==> src/rtl/fetch_stage_pkg.sv <==
// -----------------------------------------------------------------------------
// lc3b_types: shared types for the LC-3b instruction-fetch stage.
//   if_id_t       : IF_ID pipeline register {valid, pc_out, intr}
//   fetch_state_t : fetch FSM states {FETCH, HOLD, SQUASH}
//   pc_op_t       : PC register update selector
//   if_op_t       : IF_ID register update selector
//   PCMUX_*       : redirect source encodings carried on pcmux_sel
//   pc_plus2()    : sequential PC increment (wraps mod 2^16)
// -----------------------------------------------------------------------------
package lc3b_types;

    typedef struct packed {
        logic        valid;
        logic [15:0] pc_out;
        logic [15:0] intr;
    } if_id_t;

    typedef enum logic [1:0] {
        FETCH  = 2'd0,
        HOLD   = 2'd1,
        SQUASH = 2'd2
    } fetch_state_t;

    typedef enum logic [1:0] {
        PC_KEEP    = 2'd0,
        PC_INC     = 2'd1,
        PC_TARGET  = 2'd2,
        PC_PENDING = 2'd3
    } pc_op_t;

    typedef enum logic [1:0] {
        IF_KEEP       = 2'd0,
        IF_LOAD_FETCH = 2'd1,
        IF_LOAD_HOLD  = 2'd2,
        IF_BUBBLE     = 2'd3
    } if_op_t;

    // Redirect sources: branch miss falls through to wb_pc, JMP/JSR/TRAP use new_pc.
    localparam logic [1:0] PCMUX_WB_PC  = 2'b00;
    localparam logic [1:0] PCMUX_JMP    = 2'b01;
    localparam logic [1:0] PCMUX_TRAP   = 2'b10;
    localparam logic [1:0] PCMUX_BR_MIS = 2'b11;

    // All-zero IF_ID: intr 16'h0000 decodes as BR with nzp=000, i.e. a NOP.
    localparam if_id_t IF_ID_BUBBLE = '{valid: 1'b0, pc_out: 16'h0000, intr: 16'h0000};

    function automatic logic [15:0] pc_plus2(input logic [15:0] pc);
        return pc + 16'd2;
    endfunction

endpackage

==> src/rtl/fetch_stage_redirect_mux.sv <==
// -----------------------------------------------------------------------------
// fetch_redirect_mux: selects the redirect target from the writeback interface
// and clears its LSB so the PC stays word aligned.
//   pcmux_sel in 2  : redirect source
//   new_pc    in 16 : JMP/JSR/TRAP target (sel 01/10)
//   wb_pc     in 16 : fall-through PC on branch miss (sel 00/11)
//   target    out 16: aligned redirect target
// -----------------------------------------------------------------------------
module fetch_redirect_mux
    import lc3b_types::*;
(
    input  logic [1:0]  pcmux_sel,
    input  logic [15:0] new_pc,
    input  logic [15:0] wb_pc,
    output logic [15:0] target
);

    logic [15:0] raw_target_s;

    // Source select; unknown encodings fall back to the writeback PC.
    always_comb begin
        raw_target_s = wb_pc;
        case (pcmux_sel)
            PCMUX_JMP:    raw_target_s = new_pc;
            PCMUX_TRAP:   raw_target_s = new_pc;
            PCMUX_WB_PC:  raw_target_s = wb_pc;
            PCMUX_BR_MIS: raw_target_s = wb_pc;
            default:      raw_target_s = wb_pc;
        endcase
    end

    assign target = {raw_target_s[15:1], 1'b0};

endmodule

==> src/rtl/fetch_stage.sv <==
// -----------------------------------------------------------------------------
// fetch_stage: LC-3b instruction fetch. Owns the PC, drives the I-cache read
// handshake, loads IF_ID, and applies writeback redirects (flush).
//   clk, rst                  : clock, async active-high reset
//   flush, pcmux_sel, new_pc, wb_pc : redirect interface from writeback
//   stall                     : downstream hazard; holds IF_ID
//   icache_rdata/resp         : I-cache read data and 1-cycle completion pulse
//   icache_read/address       : read request (held until resp) and fetch address
//   if_id                     : IF_ID pipeline register {valid, pc+2, intr}
// Optional (FETCH_SQUASH_COUNT_EN): squash_count_out / squash_count_clr, a
// saturating count of discarded fetches.
// -----------------------------------------------------------------------------
module fetch_stage
    import lc3b_types::*;
#(
    parameter logic [15:0] RESET_PC = 16'h0000
) (
    input  logic        clk,
    input  logic        rst,
    input  logic        flush,
    input  logic [1:0]  pcmux_sel,
    input  logic [15:0] new_pc,
    input  logic [15:0] wb_pc,
    input  logic        stall,
    input  logic [15:0] icache_rdata,
    input  logic        icache_resp,
    output logic        icache_read,
    output logic [15:0] icache_address,
`ifdef FETCH_SQUASH_COUNT_EN
    output logic [15:0] squash_count_out,
    input  logic        squash_count_clr,
`endif
    output if_id_t      if_id
);

    fetch_state_t state_r, state_next_s;
    pc_op_t       pc_op_s;
    if_op_t       if_op_s;
    logic         hold_load_s;
    logic         pending_load_s;
    logic         discard_s;
    logic [15:0]  target_s;
    logic [15:0]  pc_r;
    logic [15:0]  pending_pc_r;
    logic [15:0]  hold_pc_r;
    logic [15:0]  hold_intr_r;
    if_id_t       if_id_r;

    fetch_redirect_mux u_redirect_mux (
        .pcmux_sel (pcmux_sel),
        .new_pc    (new_pc),
        .wb_pc     (wb_pc),
        .target    (target_s)
    );

    // FSM state register.
    always_ff @(posedge clk or posedge rst) begin
        if (rst) begin
            state_r <= FETCH;
        end else begin
            state_r <= state_next_s;
        end
    end

    // Next-state and datapath control decode. Flush always wins over stall.
    always_comb begin
        state_next_s   = state_r;
        pc_op_s        = PC_KEEP;
        if_op_s        = IF_KEEP;
        hold_load_s    = 1'b0;
        pending_load_s = 1'b0;
        discard_s      = 1'b0;
        case (state_r)
            FETCH: begin
                if (flush) begin
                    if_op_s = IF_BUBBLE;
                    if (icache_resp) begin
                        pc_op_s   = PC_TARGET;
                        discard_s = 1'b1;
                    end else begin
                        // Read cannot be aborted: park the target until resp.
                        pending_load_s = 1'b1;
                        state_next_s   = SQUASH;
                    end
                end else if (icache_resp) begin
                    pc_op_s = PC_INC;
                    if (stall) begin
                        hold_load_s  = 1'b1;
                        state_next_s = HOLD;
                    end else begin
                        if_op_s = IF_LOAD_FETCH;
                    end
                end else if (!stall) begin
                    if_op_s = IF_BUBBLE;
                end else begin
                    if_op_s = IF_KEEP;
                end
            end
            HOLD: begin
                if (flush) begin
                    if_op_s      = IF_BUBBLE;
                    pc_op_s      = PC_TARGET;
                    discard_s    = 1'b1;
                    state_next_s = FETCH;
                end else if (!stall) begin
                    if_op_s      = IF_LOAD_HOLD;
                    state_next_s = FETCH;
                end else begin
                    if_op_s = IF_KEEP;
                end
            end
            SQUASH: begin
                if (flush) begin
                    if_op_s = IF_BUBBLE;
                    if (icache_resp) begin
                        pc_op_s      = PC_TARGET;
                        discard_s    = 1'b1;
                        state_next_s = FETCH;
                    end else begin
                        // Newest redirect wins.
                        pending_load_s = 1'b1;
                    end
                end else begin
                    if_op_s = stall ? IF_KEEP : IF_BUBBLE;
                    if (icache_resp) begin
                        pc_op_s      = PC_PENDING;
                        discard_s    = 1'b1;
                        state_next_s = FETCH;
                    end else begin
                        pc_op_s = PC_KEEP;
                    end
                end
            end
            default: begin
                state_next_s = FETCH;
                if_op_s      = IF_BUBBLE;
            end
        endcase
    end

    // Program counter.
    always_ff @(posedge clk or posedge rst) begin
        if (rst) begin
            pc_r <= RESET_PC;
        end else begin
            case (pc_op_s)
                PC_INC:     pc_r <= pc_plus2(pc_r);
                PC_TARGET:  pc_r <= target_s;
                PC_PENDING: pc_r <= pending_pc_r;
                PC_KEEP:    pc_r <= pc_r;
                default:    pc_r <= pc_r;
            endcase
        end
    end

    // Redirect target parked while a squashed read drains.
    always_ff @(posedge clk or posedge rst) begin
        if (rst) begin
            pending_pc_r <= RESET_PC;
        end else if (pending_load_s) begin
            pending_pc_r <= target_s;
        end else begin
            pending_pc_r <= pending_pc_r;
        end
    end

    // Instruction buffered when a fetch completes during a stall.
    always_ff @(posedge clk or posedge rst) begin
        if (rst) begin
            hold_pc_r   <= 16'h0000;
            hold_intr_r <= 16'h0000;
        end else if (hold_load_s) begin
            hold_pc_r   <= pc_plus2(pc_r);
            hold_intr_r <= icache_rdata;
        end else begin
            hold_pc_r   <= hold_pc_r;
            hold_intr_r <= hold_intr_r;
        end
    end

    // IF_ID pipeline register.
    always_ff @(posedge clk or posedge rst) begin
        if (rst) begin
            if_id_r <= IF_ID_BUBBLE;
        end else begin
            case (if_op_s)
                IF_LOAD_FETCH: if_id_r <= '{valid: 1'b1, pc_out: pc_plus2(pc_r), intr: icache_rdata};
                IF_LOAD_HOLD:  if_id_r <= '{valid: 1'b1, pc_out: hold_pc_r, intr: hold_intr_r};
                IF_BUBBLE:     if_id_r <= IF_ID_BUBBLE;
                IF_KEEP:       if_id_r <= if_id_r;
                default:       if_id_r <= IF_ID_BUBBLE;
            endcase
        end
    end

`ifdef FETCH_SQUASH_COUNT_EN
    logic [15:0] squash_count_r;

    // Saturating count of discarded fetches.
    always_ff @(posedge clk or posedge rst) begin
        if (rst) begin
            squash_count_r <= 16'h0000;
        end else if (squash_count_clr) begin
            squash_count_r <= 16'h0000;
        end else if (discard_s && (squash_count_r != 16'hFFFF)) begin
            squash_count_r <= squash_count_r + 16'd1;
        end else begin
            squash_count_r <= squash_count_r;
        end
    end

    assign squash_count_out = squash_count_r;
`endif

    // Read is gated by rst so the request is low throughout reset.
    assign icache_read    = !rst && ((state_r == FETCH) || (state_r == SQUASH));
    assign icache_address = pc_r;
    assign if_id          = if_id_r;

endmodule

==> config.mk <==
export PLATFORM = asap7
export DESIGN_NAME = fetch_stage
export DESIGN_NICKNAME = d
export VERILOG_FILES = /design/src/rtl/fetch_stage_pkg.sv /design/src/rtl/fetch_stage_redirect_mux.sv /design/src/rtl/fetch_stage.sv
export SDC_FILE = /design/constraint.sdc
export NUM_CORES = 1
export LEC_CHECK = 0
export BUFFER_PORTS_ARGS = -buffer_cell BUFx2_ASAP7_75t_R
export CORE_ASPECT_RATIO = 1.1
export CORE_UTILIZATION = 62
export CORNER = WC
export DETAILED_ROUTE_END_ITERATION = 7
export PLACE_DENSITY = 0.92
export SLEW_MARGIN = 0
export SYNTH_ARGS = -nofsm -noshare
export SYNTH_HDL_FRONTEND = slang
export SYNTH_HIERARCHICAL = 1
export SYNTH_MINIMUM_KEEP_SIZE = 0
export SYNTH_SLANG_ARGS = --single-unit
==> constraint.sdc <==
# times in ps, capacitances in fF
create_clock -name clk -period 1756 [get_ports clk]
set_input_delay 175.6 -clock clk [delete_from_list [all_inputs] [get_ports clk]]
set_output_delay 175.6 -clock clk [all_outputs]
set_load 5 [all_outputs]
==> results.toml, run 1 <==
[floorplanning]
die_outline_area_sq_um = 180
design.core.area_sq_um = 129
vertical_die_dimension_um = 14.0
placementRows = 44
effective_utilization_at_floorplan_pct = 62.7
fp.dieW_um = 12.9
io_pins = 105

[grt]
pin_count_of_the_biggest_net_entering_global_routing = 46
grt-ovfl-total = 0
grt_first_pass_wirelength_mm = 2.59
grt_pass1_vias = 5438
overall_global_routing_resource_usage_pct = 10.9

[place]
port_buffers = 102
place.gp.congestion = 0.544
post-dp-hpwl_mm = 1.15

[finish]
drive_above_1_share_pct = 36.4
antenna-diode-count = 0
final_nets = 791
layout.cells.most_common = "BUFx2"
final_cell_mix = "BUFx2 (112), DFFASRHQNx1 (99), TIEHIx1 (99)"
synthToLayoutAreaGrowth_pct = 16.3

[drt]
vias_per_cell = 7.03
total_via_count_in_the_routed_design = 5816
avgRoutedWirePerCell_um = 1.88
remaining_drc_errors = 0
wl_mm = 1.55
first_iter_violations = 128
postRouteAntennaNets = 0
first_pass_iters = 4

[sta]
finalCritPeriodShare_pct = 35.9
slew_headroom_pct = 14.7
total_negative_slack_ps = 0
grt_setup_unrepaired = "no"
maxSlewViolCount = 0
min_period_ps = 631
timing.final.setup_violations = 0
fmaxAchievable_mhz = 1590
hold_viol = 0
tightestPinTransition_ps = 273
fin_hold_ws_ps = 82.4
fin_skew_ps = 6.36

[setup_path]
cp.arrival_ps = 690
crit_path_cell_trace = "NAND2x1, AOI221x1, BUFx2, NAND2x1, OA211x2, AOI21x1"
timing.rr.end = "if_id[7]"
crit_cells = 6
path_delay_family = "compound AO/OA/AOI/OAI gates"
crit_path_start = "state_r[0]"
critPathMaxStageDelay_ps = 152
critical-path-slowest-cell = "DFFASRHQNx1"
critical_path.n_buffers_inverters = 1
r2r_setup_slack_ps = 1125
crit_path_end = "if_id[7]"
critPathRequiredTime_ps = 1815
rr_worst_depth = 6
worstSetupPathType = "register to register"
crit-reg2reg-launch = "state_r[0]"
critical_path.most_common_cell = "NAND2x1"
crit_fanout = 17
critPathCaptureType = "register"
cp-start-kind = "register"

[clocking]
cts.sink_count = 99
ctsResizeCount = 0
cts_tree = "built"
clock_latency_at_the_later_pin_of_the_worst_skew_pair_ps = 94
ctsLongestPathBuffers = 2
clockRootBuffer = "BUFx4"
cts.hold.buffers_added = 0
htree_levels = 3
clk_pin_slew_worst_paths_ps = 39
postCtsSetupBuffers = 0
cts_buf_count = 9

[synth]
ys_flop_type = "DFFASRHQNx1"
mean_syn_cell_area_sq_um = 0.145
synth.top_cells.by_area = "DFFASRHQNx1 (46%), NAND2x1 (7.8%), OA21x2 (6.2%)"
synth.cell_area_sq_um = 80.9
synthCells = 558
ys.warnings.count = 33
synth_top_area_cell = "DFFASRHQNx1"
netlist.area_leader.share_pct = 46.4
asyncSetResetFlopFracSynth_pct = 100
synth.yosys.seq_area_share_pct = 46.4
synth_seq_cells = 99
ys_types = 37

[power_and_ir_drop]
static_leakage_nw = 787
ir_worst_vdd_v = 0.000785
power_density_cells_mw_per_mm2 = 1720

[worst_hold_path]
min-delay-path-class = "register to register"
hold-path-cell-count = 1

[outcome]
status = "completed"

[flow_run]
drv_cap = 0
layer usage:
layer  global-route usage (%)  routed length, um  vias to the layer above
M1                          -                  -                     2124
M2                       24.2                491                     3148
M3                       22.4                792                      494
M4                       4.06                230                       50
M5                       2.61                 39                        0
M6                          0                  0                        0
M7                          0                  0                        -
worst register-to-register path: cells and delay by family, from the launching register on:
family	cells	stage delay (ps)
compound gates	3	225
flops	1	152
buf+inv	1	131
simple gates	2	89
cells by family (layout without fill, tap and decap cells):
| family | Yosys count | after routing | share of synthesized area [%] |
|---|---|---|---|
| buf+inv | 105 | 188 | 7.74 |
| xor+xnor | 13 | 13 | 2.63 |
| flops | 99 | 99 | 46.4 |
| other cells | 2 | 100 | 0.108 |
| compound gates | 184 | 184 | 26.0 |
| simple gates | 155 | 155 | 17.1 |
worst min path at each step:
stage | start | end | slack (ps)
2_1_floorplan | hold_pc_r[5] | hold_pc_r[5] | 78
3_3_place_gp | hold_pc_r[5] | hold_pc_r[5] | 81
3_5_place_dp | hold_pc_r[5] | hold_pc_r[5] | 82
4_1_cts | hold_pc_r[5] | hold_pc_r[5] | 81
5_1_grt | hold_pc_r[5] | hold_pc_r[5] | 84
6_report | hold_pc_r[5] | hold_pc_r[5] | 82
registers in the layout (all words and copies together) (netlist names):
name / count
hold_intr_r: 16
icache_address: 16
pending_pc_r: 16
if_id: 33
hold_pc_r: 16
state_r: 2
metrics by stage:
step	total power [W]	cell area, sq um	setup WS, ps	util [%]	std cells
after global routing	0.000167	94.1	1100	72.9	827
after detailed placement	0.000134	92.4	1077	71.7	813
after CTS	0.000162	94.1	1130	72.9	827
after floorplan	0.000123	85.1	788	-	656
after global placement	0.000132	92.4	1084	71.7	813
final	0.000162	94.1	1125	72.9	827
synthesized netlist by cell type, types with 2 or more instances:
| master | number |
|---|---|
| BUFx2 | 29 |
| XOR2x2 | 2 |
| OR2x2 | 5 |
| OR3x1 | 22 |
| XNOR2x1 | 3 |
| AO21x1 | 23 |
| NOR2x1 | 13 |
| AO21x2 | 10 |
| AO32x1 | 3 |
| AND3x1 | 4 |
| DFFASRHQNx1 | 99 |
| OR4x1 | 5 |
| BUFx6f | 3 |
| XNOR2x2 | 8 |
| INVx2 | 2 |
| AO221x1 | 6 |
| OA21x2 | 49 |
| AOI22x1 | 14 |
| NAND2x1 | 72 |
| BUFx3 | 11 |
| AOI21x1 | 27 |
| OR5x1 | 3 |
| AND2x2 | 29 |
| OAI21x1 | 12 |
| INVx1 | 60 |
| OA211x2 | 33 |
final cells by class:
cell class	count	area, sq um
clock buffer	13	1.55
clock inverter	1	0.0875
fill	639	34.9
inverter	62	2.78
multi-input combinational	352	37.0
sequential	99	37.5
tap	88	2.57
tie	100	4.37
timing repair buffer	112	8.18
report_power, final:
group	total [W]	leakage [nW]	switching, W	internal (W)
logic	0.0000612	509	0.0000330	0.0000277
registers	0.0000716	250	0.0000100	0.0000613
clock network	0.0000288	28.1	0.0000160	0.0000128
(Power assumes the default switching activity.)
==> run 2, diff against run 1 <==
--- a/config.mk
+++ b/config.mk
@@ -7,10 +7,10 @@
 export LEC_CHECK = 0
 export BUFFER_PORTS_ARGS = -buffer_cell BUFx2_ASAP7_75t_R
 export CORE_ASPECT_RATIO = 1.1
-export CORE_UTILIZATION = 62
+export CORE_UTILIZATION = 58
 export CORNER = WC
 export DETAILED_ROUTE_END_ITERATION = 7
-export PLACE_DENSITY = 0.92
+export PLACE_DENSITY = 0.87
 export SLEW_MARGIN = 0
 export SYNTH_ARGS = -nofsm -noshare
 export SYNTH_HDL_FRONTEND = slang
==> constraint.sdc (replaced) <==
# times in ps, capacitances in fF
create_clock -name clk -period 611 [get_ports clk]
set_input_delay 61.1 -clock clk [delete_from_list [all_inputs] [get_ports clk]]
set_output_delay 61.1 -clock clk [all_outputs]
set_load 5 [all_outputs]
==> run 2 against run 1 <==
Maximum frequency increased by 20%. Setup slack lost 1000 ps. Cell count increased by 2.5%. Core utilization is 2.6 points lower. Clock power grew to 3.0 times the previous value. Via count decreased by 0.81%. First-iteration DRC count rose by 9.4%. Count of clock-buffer cells in the layout is 2 lower. Total power rose to 2.9 times the previous value.
==> results.toml, run 2 (synthesis results as in run 1) <==
[setup_path]
critPathCaptureType = "register"
crit-reg2reg-launch = "state_r[0]"
cp.arrival_ps = 585
cp-start-kind = "register"
timing.rr.end = "if_id[30]"
rr_worst_depth = 5
crit_fanout = 24
critPathRequiredTime_ps = 671
worstSetupPathType = "register to register"
r2r_setup_slack_ps = 86

[outcome]
status = "completed"

[finish]
final_cell_mix = "BUFx2 (125), DFFASRHQNx1 (99), TIEHIx1 (99)"
fin_util_pct = 70.3
final_nets = 808
synthToLayoutAreaGrowth_pct = 18.2
layout.cells.most_common = "BUFx2"
largest_register_ffs = 33
antenna-diode-count = 0
drive_above_1_share_pct = 38.1

[floorplanning]
effective_utilization_at_floorplan_pct = 59.5
placementRows = 45
fp.dieW_um = 13.3
io_pins = 105
design.core.area_sq_um = 136
vertical_die_dimension_um = 14.4
die_outline_area_sq_um = 191

[grt]
pin_count_of_the_biggest_net_entering_global_routing = 67
grt-ovfl-total = 0
grt_pass1_vias = 5416
grt_first_pass_wirelength_mm = 2.56
overall_global_routing_resource_usage_pct = 10.0

[sta]
finalCritPeriodShare_pct = 85.9
maxSlewViolCount = 0
timing.final.setup_violations = 0
min_period_ps = 525
fin_ws_ps = 86.2
grt_setup_unrepaired = "no"
fin_skew_ps = 7.20
tightestPinTransition_ps = 220
slew_headroom_pct = 31.1
fmaxAchievable_mhz = 1910
total_negative_slack_ps = 0
hold_viol = 0

[power_and_ir_drop]
power.total_w = 0.000466
power_density_cells_mw_per_mm2 = 4870
ir_worst_vdd_v = 0.00303
static_leakage_nw = 808

[clocking]
cts.sink_count = 99
cts_buf_count = 9
cts_tree = "built"
htree_levels = 3
postCtsSetupBuffers = 0
clockRootBuffer = "BUFx4"
clk_pin_slew_worst_paths_ps = 46
clock_latency_at_the_later_pin_of_the_worst_skew_pair_ps = 96
ctsLongestPathBuffers = 2
ctsResizeCount = 0

[flow_run]
drv_cap = 0

[place]
post-place-ws_ps = 101
post-dp-hpwl_mm = 1.15
port_buffers = 102
place.gp.congestion = 0.542

[drt]
remaining_drc_errors = 0
avgRoutedWirePerCell_um = 1.84
first_pass_iters = 4
first_iter_violations = 140
vias_per_cell = 6.80
postRouteAntennaNets = 0
wl_mm = 1.56
total_via_count_in_the_routed_design = 5769

[worst_hold_path]
min-delay-path-class = "primary input to async pin"
run 2: cell types whose count changed in the layout (fill, tap and decap cells not counted), sizes merged:
cell  change
INV       +4
BUF      +15
run 2: routing by layer:
| metal | global-route usage (%) | up-vias | wire length [um] |
|---|---|---|---|
| M5 | 2.05 | 0 | 32 |
| M7 | 0 | - | 0 |
| M3 | 21.1 | 446 | 800 |
| M2 | 22.3 | 3120 | 526 |
| M1 | - | 2160 | - |
| M4 | 3.50 | 43 | 200 |
| M6 | 0 | 0 | 0 |
run 2: layout make-up:
class / instances / area [sq um]
Sequential cell: 99 / 37.5
Tap cell: 90 / 2.62
Inverter: 62 / 2.78
Tie cell: 100 / 4.37
Multi-Input combinational cell: 352 / 37.0
Clock inverter: 5 / 0.408
Clock buffer: 11 / 1.33
Fill cell: 656 / 40.3
Timing Repair Buffer: 129 / 9.49
run 2: timing repair:
| item | 4_1_cts | 5_1_grt |
|---|---|---|
| hold buffers | 17 | 0 |
| endpoints found under the setup margin | 0 | 0 |
| endpoints found under the hold margin | 49 | 0 |
run 2: worst max-delay path, cell delays in order, from the launching register on:
cell and delay [ps]:
DFFASRHQNx1 156, NOR2x1 62, OR3x1 125, BUFx2 84, OA21x2 39, AOI22x1 21
run 2: power by group:
group / switching (W) / internal, W / leakage, nW
registers: 0.0000285 / 0.000176 / 250
clock network: 0.0000506 / 0.0000347 / 29.7
logic: 0.0000944 / 0.0000805 / 529
run 2: worst max path at each step:
stage,start,endpoint
after floorplan,rst,icache_read
after CTS,state_r[0],if_id[30]
final,state_r[0],if_id[30]
after global routing,state_r[0],if_id[30]
after detailed placement,state_r[0],if_id[27]
after global placement,state_r[0],if_id[26]
run 2: per-stage QoR:
stage	hold slack, ps	instance area, sq um	std cells
finish	6.48	95.5	848
global route	7.18	95.5	848
CTS	10.7	95.5	848
detailed placement	81.1	92.6	815
global placement	80.4	92.6	815
floorplan	75.9	85.2	656
